--- config.mk ---
export PLATFORM = asap7
export DESIGN_NAME = accum_seq
export DESIGN_NICKNAME = d
export VERILOG_FILES = /design/src/rtl/accum_seq_pkg.sv /design/src/rtl/accum_seq_add_n.sv /design/src/rtl/accum_seq.sv
export SDC_FILE = /design/constraint.sdc
export NUM_CORES = 1
export LEC_CHECK = 0
export ABC_CLOCK_PERIOD_IN_PS = 370
export BUFFER_PORTS_ARGS = -buffer_cell BUFx3_ASAP7_75t_R
export CAP_MARGIN = 20
export CORE_UTILIZATION = 29
export CORNER = BC
export CTS_BUF_LIST = BUFx16f_ASAP7_75t_R
export CTS_CLUSTER_DIAMETER = 8
export DETAILED_ROUTE_END_ITERATION = 12
export HOLD_SLACK_MARGIN = 5.0
export PLACE_DENSITY_LB_ADDON = 0.2
export SETUP_SLACK_MARGIN = 2.0
export SLEW_MARGIN = 10
export SYNTH_ARGS = -nofsm -noshare
export SYNTH_HDL_FRONTEND = slang
export SYNTH_HIERARCHICAL = 1
export SYNTH_MINIMUM_KEEP_SIZE = 0
export SYNTH_SLANG_ARGS = --single-unit
--- constraint.sdc ---
# times in ps, capacitances in fF
create_clock -name CLKIN -period 370 [get_ports CLKIN]
set_clock_uncertainty 10 [all_clocks]
set_input_delay 18.5 -clock CLKIN [delete_from_list [all_inputs] [get_ports CLKIN]]
set_output_delay 18.5 -clock CLKIN [all_outputs]
set_load 1 [all_outputs]
--- src/rtl/accum_seq_pkg.sv ---
// Shared definitions for the sequential accumulator: state encoding and the
// counter-width helper.
package accum_seq_pkg;

   typedef enum logic {
      ST_ACC  = 1'b0,
      ST_HOLD = 1'b1
   } state_e;

   // Bits needed to count 0..v-1, never less than one so a COUNT of 1 still
   // gets a real register.
   function automatic int clog2_min1(input int v);
      int r;
      r = 0;
      for (int i = 0; i < 31; i++) begin
         if ((1 << i) < v) r = i + 1;
      end
      return (r < 1) ? 1 : r;
   endfunction

endpackage

--- src/rtl/accum_seq_add_n.sv ---
// N-bit ripple-carry adder built from a chain of full-adder cells; the sum is
// the LUT part of each cell and the majority term is the carry link.
module add_n #(
   parameter int N = 8
) (
   input  logic [N-1:0] I0,
   input  logic [N-1:0] I1,
   input  logic         CIN,
   output logic [N-1:0] O,
   output logic         COUT
);

   logic [N:0] carry;

   assign carry[0] = CIN;

   for (genvar k = 0; k < N; k++) begin : g_cell
      assign O[k]       = I0[k] ^ I1[k] ^ carry[k];
      assign carry[k+1] = (I0[k] & I1[k]) | (I0[k] & carry[k]) | (I1[k] & carry[k]);
   end

   assign COUT = carry[N];

endmodule

--- src/rtl/accum_seq.sv ---
// Sums COUNT operands through the ripple adder and hands the result, with a
// sticky carry-out flag, to a valid/ready consumer.
module accum_seq
   import accum_seq_pkg::*;
#(
   parameter int N     = 8,
   parameter int COUNT = 4
) (
   input  logic         CLKIN,
   input  logic         RESET,
   input  logic         CLR,
   input  logic [N-1:0] I,
   input  logic         IVALID,
   output logic         IREADY,
   output logic [N-1:0] O,
   output logic         OVF,
   output logic         OVALID,
   input  logic         OREADY
);

   localparam int            CW   = clog2_min1(COUNT);
   localparam logic [CW-1:0] LAST = CW'(COUNT - 1);

   state_e        state_q;
   logic [N-1:0]  acc_q;
   logic          ovf_q;
   logic [CW-1:0] cnt_q;

   logic [N-1:0]  sum;
   logic          cout;

   add_n #(.N(N)) u_add (
      .I0   (acc_q),
      .I1   (I),
      .CIN  (1'b0),
      .O    (sum),
      .COUT (cout)
   );

   // CLR outranks both the operand transfer and the result handoff.
   always_ff @(posedge CLKIN or posedge RESET) begin
      if (RESET) begin
         state_q <= ST_ACC;
         acc_q   <= '0;
         ovf_q   <= 1'b0;
         cnt_q   <= '0;
      end else if (CLR) begin
         state_q <= ST_ACC;
         acc_q   <= '0;
         ovf_q   <= 1'b0;
         cnt_q   <= '0;
      end else begin
         case (state_q)
            ST_ACC: begin
               if (IVALID) begin
                  acc_q <= sum;
                  ovf_q <= ovf_q | cout;
                  if (cnt_q == LAST) begin
                     cnt_q   <= '0;
                     state_q <= ST_HOLD;
                  end else begin
                     cnt_q <= cnt_q + CW'(1);
                  end
               end
            end
            ST_HOLD: begin
               if (OREADY) begin
                  acc_q   <= '0;
                  ovf_q   <= 1'b0;
                  state_q <= ST_ACC;
               end
            end
            default: state_q <= ST_ACC;
         endcase
      end
   end

   assign O      = acc_q;
   assign OVF    = ovf_q;
   assign IREADY = (state_q == ST_ACC);
   assign OVALID = (state_q == ST_HOLD);

endmodule

==> metrics.md, run 1 <==
| Metric | Value |
|---|---|
| DRT M2 WL | `85 um` |
| # setup viols final | `0` |
| Clock Pin Slew Worst Setup and Hold Paths | `around 6.4 ps` |
| Worst-margin pin slew | `approximately 77 ps` |
| Final hold vios | `0` |
| Ys async rst share | `100%` |
| Clock latency at the later pin of the worst-skew pair | `around 27 ps` |
| Largest area contributor in the netlist | `DFFASRHQNx1` |
| Cell variety after synth | `21` |
| CTS tree | `built` |
| Share of Yosys cell area claimed by the top area cell type | `a little under two fifths` |
| Reg2Reg Depth | `15` |
| Diode count | `0` |
| M3 wire len | `just over 100 um` |
| YS warnings | `33` |
| MaxCap Viol Count | `0` |
| Detailed Route Iter0 Violations | `7` |
| Setup CP Type | `reg2reg` |
| Synth top cells by count | `INVx3 (16), DFFASRHQNx1 (12), INVx1 (11)` |
| Detailed placer's ending HPWL | `between 150 and 200 um` |
| Post-route cell area | `16.9 um^2` |
| Yosys reg bits | `12` |
| Critical path, cell by cell | `INVx1 > FAx1 > FAx1 > FAx1 > INVx3 > FAx1 > INVx3 > FAx1 > FAx1 > INVx3 > FAx1 > INVx3 > FAx1 > AO21x1 > OA211x2` |
| Post-synthesis compound-gate area fraction | `18.6%` |
| Worst R2R End | `O[7]$_DFFE_PP0P_` |
| Post-synthesis adder-cell area fraction | `between 10% and 20%` |
| Root buf cell | `BUFx16f` |
| Input/output buffers | `23` |
| M2 usage in global routing | `9.48%` |
| P&R area growth vs syn | `36.4%` |
| Switch share | `between 20% and 30%` |
| P_sw | `between 0.06 and 0.07 mW` |
| Top_reg_cell synth | `DFFASRHQNx1` |
| Simple-gate share of the synthesized area | `11.4%` |
| CTS buffer count | `3` |
| H-tree depth | `1` |
| Largest family of logic cells by synthesized area | `compound AO/OA/AOI/OAI gates` |
| Final net count | `150` |
| Cell mode on critical path | `FAx1` |
| Worst R2R Setup Slack | `32 ps` |
| Antenna-violating nets left | `0` |
| Largest net degree at the start of global routing | `15` |
| DP Area | `15.7 um^2` |
| Detailed-route DRC error count | `0` |
| M3 global-route usage | `8.15%` |
| Total GRT Usage | `4.37%` |
| Max-slew violation total from the final report | `0` |
| DR pass1 iterations | `2` |
| Final GP Congestion | `about 0.5` |
| Chip Height | `8.53 um` |
| First-pass GRT wire length | `379 um` |
| Share of cells above drive strength 1 | `46.5%` |
| Starting Density | `30.7%` |
| Length of routed M4 wiring | `26 um` |
| Clk buf depth | `2` |
| Largest stage delay, worst path | `around 37 ps` |
| Total gr overflow | `0` |
| CTS sink count | `12` |
| Hold crit path type | `in2reg` |
| Worst Path Max Fanout | `3` |
| Total power | `0.212 mW` |
| VDD IR max | `about 6 mV` |
| Via count | `815` |
| Vias in the first global route | `879` |
| Critical path depth | `15` |
| # IOs | `24` |
| Worst Setup SP | `O[0]$_DFFE_PP0P_` |
| Fin crit period | `338 ps` |
| CP bufs+invs | `5` |
| Core ar. | `40.2 um^2` |
| Pint | `0.150 mW` |
| Placement row count | `23` |
| Most common cell in the synthesized netlist | `INVx3` |
| Mapped Cells | `91` |
| Die width | `8.53 um` |
| Pwr Density | `between 10000 and 15000 nW/um^2` |
| Critical path arrival | `approximately 340 ps` |
| Startpoint Class | `flop` |
| Final Cycle Share | `between 90% and 100%` |
| WL/cell | `1.29 um` |
| Reg-to-Reg Start | `O[0]$_DFFE_PP0P_` |
| Drt total wl | `224 um` |
| Vias per cell | `4.71` |
| XOR/XNOR Fraction of Synth Area | `1.30%` |
| Outcome | `finished, final reports clean` |
| Syn Area/Cell | `0.136 um^2` |
| Most Crowded Layer GR | `M2` |
| Clk pwr share | `45.3%` |
| Synth top area cells | `DFFASRHQNx1 (37%), FAx1 (13%), INVx3 (9.4%), OAI21x1 (5.7%), AND2x2 (4.2%)` |
| Hold path cells | `3` |
| M4 Resource Use GR | `2.78%` |
| RSZ-0062 raised after global routing | `false` |
| Critical Path End Type | `flop` |
| Maximum clock rate | `2.96 GHz` |
| Fin Setup TNS | `0 ps` |
| Sequential share of power | `21.9%` |
| DIE AREA | `72.7 um^2` |
| Slowest library cell on the worst path | `DFFASRHQNx1` |
| Comb power frac | `32.9%` |
| Seq/Total Area, Yosys | `around 37%` |
| Relative slew margins | `75.9%` |
| LEAKAGE | `9.48 nW` |
| Mapped Area | `between 10 and 15 um^2` |
| Critical Path Sink | `O[7]$_DFFE_PP0P_` |
| Worst Path Required | `373 ps` |
| CP top delay family | `adder cells` |
worst min-delay path by stage:
stage	slack, ps	endpoint	startpoint
2_1_floorplan	3	OVALID$_DFF_PP0_	CLR
3_3_place_gp	16	OVALID$_DFF_PP0_	CLR
3_5_place_dp	16	OVALID$_DFF_PP0_	CLR
4_1_cts	8	OVF$_DFFE_PP0P_	OREADY
5_1_grt	10	OVF$_DFFE_PP0P_	OREADY
6_report	9	OVF$_DFFE_PP0P_	OREADY
kinds of logic (layout without fill, tap and decap cells):
| logic type | Yosys count | count (layout) |
|---|---|---|
| AND/OR/NAND/NOR | 15 | 15 |
| adder cells (fa/ha/maj) | 8 | 8 |
| buffers and inverters | 32 | 57 |
| other | 2 | 13 |
| AO/OA/AOI/OAI | 21 | 21 |
| XOR/XNOR | 1 | 1 |
| flip-flops | 12 | 12 |
cell usage in the layout (no fill, tap or decap), drive strengths merged:
master,count
AOI21,2
TIELO,1
DFFASRHQN,12
AO21,5
OR3,1
OA211,4
NAND2,2
NOR2,4
AND2,6
AO32,4
TIEHI,12
BUF,29
XNOR2,1
INV,28
AND3,1
OR2,1
FA,8
OAI21,6
power by group through the flow:
stage | registers (mW) | clock network (mW) | logic, mW
2_1_floorplan | 0.0463 | 0 | 0.0544
3_3_place_gp | 0.0466 | 0 | 0.0694
3_5_place_dp | 0.0468 | 0 | 0.0693
4_1_cts | 0.0464 | 0.0972 | 0.0704
5_1_grt | 0.0467 | 0.0994 | 0.0733
6_report | 0.0463 | 0.0959 | 0.0696
state kept, by name, indices dropped and copies added (netlist names):
register,count
cnt_q,2
O,8
OVALID,1
OVF,1
per-layer routing:
| layer | vias to the layer above | share of wire, % |
|---|---|---|
| M4 | 11 | 12 |
| M2 | 442 | 38 |
| M3 | 44 | 46 |
| M7 | - | 0 |
| M6 | 0 | 0 |
| M5 | 0 | 4.0 |
| M1 | 318 | - |
stage by stage:
| step | util [%] | instances | hold WS, ps | setup slack (ps) |
|---|---|---|---|---|
| finish | 41.9 | 173 | 8.74 | 31.7 |
| global route | 41.9 | 173 | 10.2 | 16.6 |
| CTS | 41.9 | 173 | 8.46 | 28.9 |
| detailed placement | 39.0 | 167 | 15.8 | 30.8 |
| global placement | 39.0 | 167 | 15.8 | 35.7 |
| floorplan | - | 102 | 2.53 | 43.9 |
tightest hold or removal path: stages:
cell	delay, ps
BUFx3	14
AO21x1	16
AOI21x1	7
what timing repair did:
item                                   in CTS  in global routing
setup buffers                               0                  0
gates resized for setup                     0                  0
endpoints found under the hold margin      14                  0
hold buffers                                3                  0
layout make-up:
cell class                      count  area (um^2)
Fill cell                         211         23.4
Multi-Input combinational cell     45         5.51
Sequential cell                    12         4.55
Timing Repair Buffer               26         2.23
Inverter                           28         1.71
Tap cell                           46         1.34
Clock buffer                        3        0.962
Tie cell                           13        0.569
(Power assumes the default switching activity.)
==> run 2: changes to the inputs <==
--- a/config.mk
+++ b/config.mk
@@ -7,3 +7,2 @@
 export LEC_CHECK = 0
-export ABC_CLOCK_PERIOD_IN_PS = 370
 export BUFFER_PORTS_ARGS = -buffer_cell BUFx3_ASAP7_75t_R
@@ -18,2 +17,3 @@
 export SETUP_SLACK_MARGIN = 2.0
+export SKIP_LAST_GASP = 1
 export SLEW_MARGIN = 10
==> constraint.sdc (replaced) <==
# times in ps, capacitances in fF
create_clock -name CLKIN -period 370 [get_ports CLKIN]
set_clock_uncertainty 10 [all_clocks]
set_input_delay 74 -clock CLKIN [delete_from_list [all_inputs] [get_ports CLKIN]]
set_output_delay 74 -clock CLKIN [all_outputs]
set_load 1 [all_outputs]
==> run 2 against run 1 <==
Effect of this change: non-clock buffer count fell by 3; critical path depth stayed put; setup slack got worse by 2.8 ps; first-iteration DRC count increased to 3.9 times the previous value; die area is the same; final area down 0.95%; sequential power hardly changed; cell count fell by 1.2%; flip-flop and latch count stayed put; total power rose by 0.84%; utilization fell by 0.40 points; worst hold slack better by 30 ps.
==> metrics.md, run 2 (synthesis results as in run 1) <==
| Metric | Value |
|---|---|
| Starting Density | `30.7%` |
| Antenna-violating nets left | `0` |
| CTS sink count | `12` |
| Vias per cell | `4.87` |
| Final Cycle Share | `92.2%` |
| Hold path cells | `2` |
| Commonest non-fill, non-tap cell in the layout | `BUFx3` |
| Reg2Reg Depth | `15` |
| Reg-to-Reg Start | `O[0]$_DFFE_PP0P_` |
| Critical path arrival | `344 ps` |
| Pwr Density | `approximately 13000 nW/um^2` |
| Total GRT Usage | `4.32%` |
| First-pass GRT wire length | `380 um` |
| LEAKAGE | `9.38 nW` |
| Worst Path Max Fanout | `1` |
| Vias in the first global route | `between 800 and 900` |
| Largest net degree at the start of global routing | `15` |
| DR pass1 iterations | `2` |
| Diode count | `0` |
| Setup CP Type | `in2reg` |
| DIE AREA | `~73 um^2` |
| Worst-margin pin slew | `about 75 ps` |
| Hold_buf cts | `0` |
| Startpoint Class | `input port` |
| Worst hold start | `OVF$_DFFE_PP0P_` |
| VDD IR max | `3.24 mV` |
| # IOs | `24` |
| CTS buffer count | `3` |
| Fin crit period | `341 ps` |
| Outcome | `finished, final reports clean` |
| Detailed Route Iter0 Violations | `27` |
| Hold crit path type | `reg2reg` |
| Place WS | `-1.21 ps` |
| DP Area | `15.7 um^2` |
| Share of cells above drive strength 1 | `a little under half` |
| Detailed placer's ending HPWL | `181 um` |
| P&R area growth vs syn | `35.1%` |
| Maximum clock rate | `2.93 GHz` |
| Detailed-route DRC error count | `0` |
| Final GP Congestion | `roughly 0.47` |
| Drt total wl | `218 um` |
| Max FFs per register | `8` |
| Final net count | `roughly 150` |
| H-tree depth | `1` |
| Final worst slack | `28.9 ps` |
| Clk buf depth | `2` |
| Worst R2R Setup Slack | `34 ps` |
| Most frequent cells in the layout | `BUFx3 (23), INVx3 (16), DFFASRHQNx1 (12), TIEHIx1 (12), INVx1 (11)` |
| Via count | `approximately 830` |
| Worst R2R End | `O[7]$_DFFE_PP0P_` |
| CTS tree | `built` |
| Total gr overflow | `0` |
| Total power | `0.214 mW` |
| WHS Endpoint | `OVF$_DFFE_PP0P_` |
| Input/output buffers | `23` |
| Clock Pin Slew Worst Setup and Hold Paths | `7 ps` |
| Max-slew violation total from the final report | `0` |
| MaxCap Viol Count | `0` |
| Placement row count | `23` |
| Relative slew margins | `76.7%` |
| WL/cell | `between 1 and 1.5 um` |
| Critical Path End Type | `flop` |
| Post-route cell area | `16.7 um^2` |
| Chip Height | `8.53 um` |
| Core ar. | `40.2 um^2` |
| # setup viols final | `0` |
| FILL cells | `227` |
| Post-CTS sizing | `0` |
| Die width | `roughly 8.5 um` |
| Clock latency at the later pin of the worst-skew pair | `27 ps` |
| Worst Path Required | `373 ps` |
| RSZ-0062 raised after global routing | `false` |
| Setup bufs post-CTS | `0` |
| Final hold vios | `0` |
| Root buf cell | `BUFx16f` |
## run 2: cell count changes in the layout (fill, tap and decap cells not counted)
cell   change
INVx2      +1
BUFx2      -3
## run 2: layout make-up
type	instances	area, um^2	share of cell area, %
multi-input cells	45	5.51	33.0
flip-flops and latches	12	4.55	27.2
repair buffers	23	2.01	12.0
inverters	28	1.71	10.2
well taps	46	1.34	8.03
clock buffers	3	0.962	5.76
tie cells	13	0.569	3.40
clock inverters	1	0.0583	0.349
## run 2: worst max-delay path, cell delays in order
cell and delay [ps]:
BUFx3 12, FAx1 21, FAx1 23, FAx1 28, INVx3 8, FAx1 23, INVx3 8, FAx1 21
FAx1 25, INVx3 9, FAx1 18, INVx3 9, FAx1 28, AO21x1 16, OA211x2 18
## run 2: routing by layer
metal	vias to the layer above	wire length, um	global-route usage (%)
M2	461	86	9.43
M7	-	0	0
M4	13	23	1.83
M3	47	96	8.10
M5	0	11	1.92
M6	0	0	0
M1	312	-	-
## run 2: how the worst max path moves through the flow
stage,start,to,slack [ps],depth (start not counted)
after detailed placement,I[0],O[7]$_DFFE_PP0P_,-1,15
after floorplan,I[0],O[7]$_DFFE_PP0P_,23,14
after CTS,I[0],O[7]$_DFFE_PP0P_,26,15
final,I[0],O[7]$_DFFE_PP0P_,29,15
after global routing,I[0],O[7]$_DFFE_PP0P_,15,15
after global placement,I[0],O[7]$_DFFE_PP0P_,-2,15
## run 2: power breakdown
group          leakage [nW]  internal [mW]  switching (mW)
Clock                  1.01         0.0746          0.0238
Combinational          7.10         0.0343          0.0348
Sequential             1.27         0.0416         0.00455
## run 2: per-stage QoR
step / hold slack [ps] / util, % / cells / setup TNS [ps]
floorplan: 36.3 / - / 102 / 0
global placement: 37.2 / 39.0 / 167 / -1.52
detailed placement: 38.5 / 39.0 / 167 / -1.21
CTS: 38.9 / 41.5 / 171 / 0
global route: 40.6 / 41.5 / 171 / 0
finish: 38.5 / 41.5 / 171 / 0
==> run 3: changes to the inputs <==
Settings changed: SETUP_SLACK_MARGIN 2.0 to 30.0.
==> run 3 against run 2 <==
Effect of this change: cell count down 0.58%; wire length up 4.1%; global-route usage up 0.14 points; first-iteration DRC count down 67%; count of clock-buffer cells in the layout unchanged; total power down 1.1%; die area unchanged; critical path type unchanged; highest routed layer unchanged.
==> metrics.md, run 3 (synthesis results as in run 1) <==
| Metric | Value |
|---|---|
| Outcome | `finished, final reports clean` |
| Worst Path Required | `373 ps` |
| Placement row count | `23` |
| Multi-input logic area | `5.51 um^2` |
| DIE AREA | `72.7 um^2` |
| Detailed-route DRC error count | `0` |
| Input/output buffers | `23` |
| RSZ-0062 raised after global routing | `true` |
| FILL cells | `219` |
| MaxCap Viol Count | `0` |
| Setup CP Type | `in2reg` |
| Final worst slack | `30.6 ps` |
| Via count | `817` |
| Hold crit path type | `reg2reg` |
| Critical Path Sink | `O[7]$_DFFE_PP0P_` |
| Fin crit period | `roughly 340 ps` |
| Max FFs per register | `8` |
| Largest net degree at the start of global routing | `15` |
| Chip Height | `8.53 um` |
| Critical Path End Type | `flop` |
| Drt total wl | `227 um` |
| WL/cell | `1.34 um` |
| Detailed placer's ending HPWL | `178 um` |
| Die width | `about 8.5 um` |
| Critical path arrival | `between 300 and 400 ps` |
| # setup viols final | `0` |
| First-pass GRT wire length | `roughly 390 um` |
| Share of cells above drive strength 1 | `45.2%` |
| Worst R2R End | `O[7]$_DFFE_PP0P_` |
| Startpoint Class | `input port` |
| Vias in the first global route | `858` |
| Vias per cell | `4.81` |
| CTS buffer count | `3` |
| LEAKAGE | `9.35 nW` |
| Antenna-violating nets left | `0` |
| Post-CTS sizing | `0` |
| Core ar. | `40.2 um^2` |
| Setup bufs post-CTS | `0` |
| Hold_buf cts | `0` |
| Commonest non-fill, non-tap cell in the layout | `BUFx3` |
| # IOs | `24` |
| VDD IR max | `3.45 mV` |
| Starting Density | `between 30 and 40%` |
| Worst-margin pin slew | `78.1 ps` |
| Place WS | `0.111 ps` |
| Max-slew violation total from the final report | `0` |
| Relative slew margins | `roughly 76%` |
| Reg2Reg Depth | `15` |
| Root buf cell | `BUFx16f` |
| Most frequent cells in the layout | `BUFx3 (23), INVx3 (16), DFFASRHQNx1 (12), TIEHIx1 (12), INVx1 (11)` |
| Detailed Route Iter0 Violations | `9` |
| Fin Setup TNS | `0 ps` |
| Total gr overflow | `0` |
| Total GRT Usage | `4.46%` |
| DR pass1 iterations | `2` |
| Final GP Congestion | `between 0.5 and 0.6` |
| Worst Setup SP | `I[0]` |
| Worst Path Max Fanout | `1` |
| Reg-to-Reg Start | `O[0]$_DFFE_PP0P_` |
| Register area | `4.55 um^2` |
| Maximum clock rate | `2.95 GHz` |
| Clock Pin Slew Worst Setup and Hold Paths | `6 ps` |
| P&R area growth vs syn | `34.7%` |
| Clock latency at the later pin of the worst-skew pair | `27 ps` |
| Diode count | `0` |
| Clk buf depth | `2` |
| Total power | `0.211 mW` |
| Final hold vios | `0` |
| CTS tree | `built` |
| Worst R2R Setup Slack | `36 ps` |
| H-tree depth | `1` |
| Final Cycle Share | `91.7%` |
| Pwr Density | `12700 nW/um^2` |
| Final net count | `roughly 150` |
| CTS sink count | `12` |
## run 3: metal layers
metal / global-route usage [%] / wire length (um)
M2: 9.22 / 85
M3: 8.24 / 102
M4: 2.07 / 24
M5: 2.54 / 15
M6: 0 / 0
M7: 0 / 0
## run 3: worst min-delay path by stage
stage	cells after the start	to	start	slack, ps
floorplan	2	cnt_q[1]$_DFFE_PP0P_	cnt_q[1]$_DFFE_PP0P_	36
CTS	2	cnt_q[1]$_DFFE_PP0P_	cnt_q[1]$_DFFE_PP0P_	39
global route	2	cnt_q[1]$_DFFE_PP0P_	cnt_q[1]$_DFFE_PP0P_	41
detailed placement	2	cnt_q[1]$_DFFE_PP0P_	cnt_q[1]$_DFFE_PP0P_	38
finish	2	cnt_q[1]$_DFFE_PP0P_	cnt_q[1]$_DFFE_PP0P_	38
global placement	2	cnt_q[1]$_DFFE_PP0P_	cnt_q[1]$_DFFE_PP0P_	37
## run 3: layout make-up
cell class              instances  share of cell area [%]
multi-input cells              45                    33.1
repair buffers                 23                    12.1
flip-flops and latches         12                    27.3
tie cells                      13                    3.42
well taps                      46                    8.06
clock buffers                   3                    5.78
inverters                      28                    10.2
## run 3: worst max-delay path, cell delays in order
cell and delay, ps:
BUFx3 12, FAx1 21, FAx1 23, FAx1 28
INVx3 8, FAx1 22, INVx3 8, FAx1 20
FAx1 25, INVx3 9, FAx1 18, INVx3 9
FAx1 27, AO21x1 17, OA211x2 19
## run 3: power by group
part | switching, mW | leakage (nW) | internal [mW]
logic | 0.0351 | 7.10 | 0.0343
clock network | 0.0219 | 0.978 | 0.0737
registers | 0.00455 | 1.27 | 0.0416
## run 3: per-stage QoR
stage	instance area (um^2)	hold WS (ps)	cells	util [%]
final	16.7	38.4	170	41.4
after global routing	16.7	40.7	170	41.4
after CTS	16.7	38.6	170	41.4
after detailed placement	15.7	38.2	167	39.0
after floorplan	12.8	36.3	102	-
after global placement	15.7	37.3	167	39.0
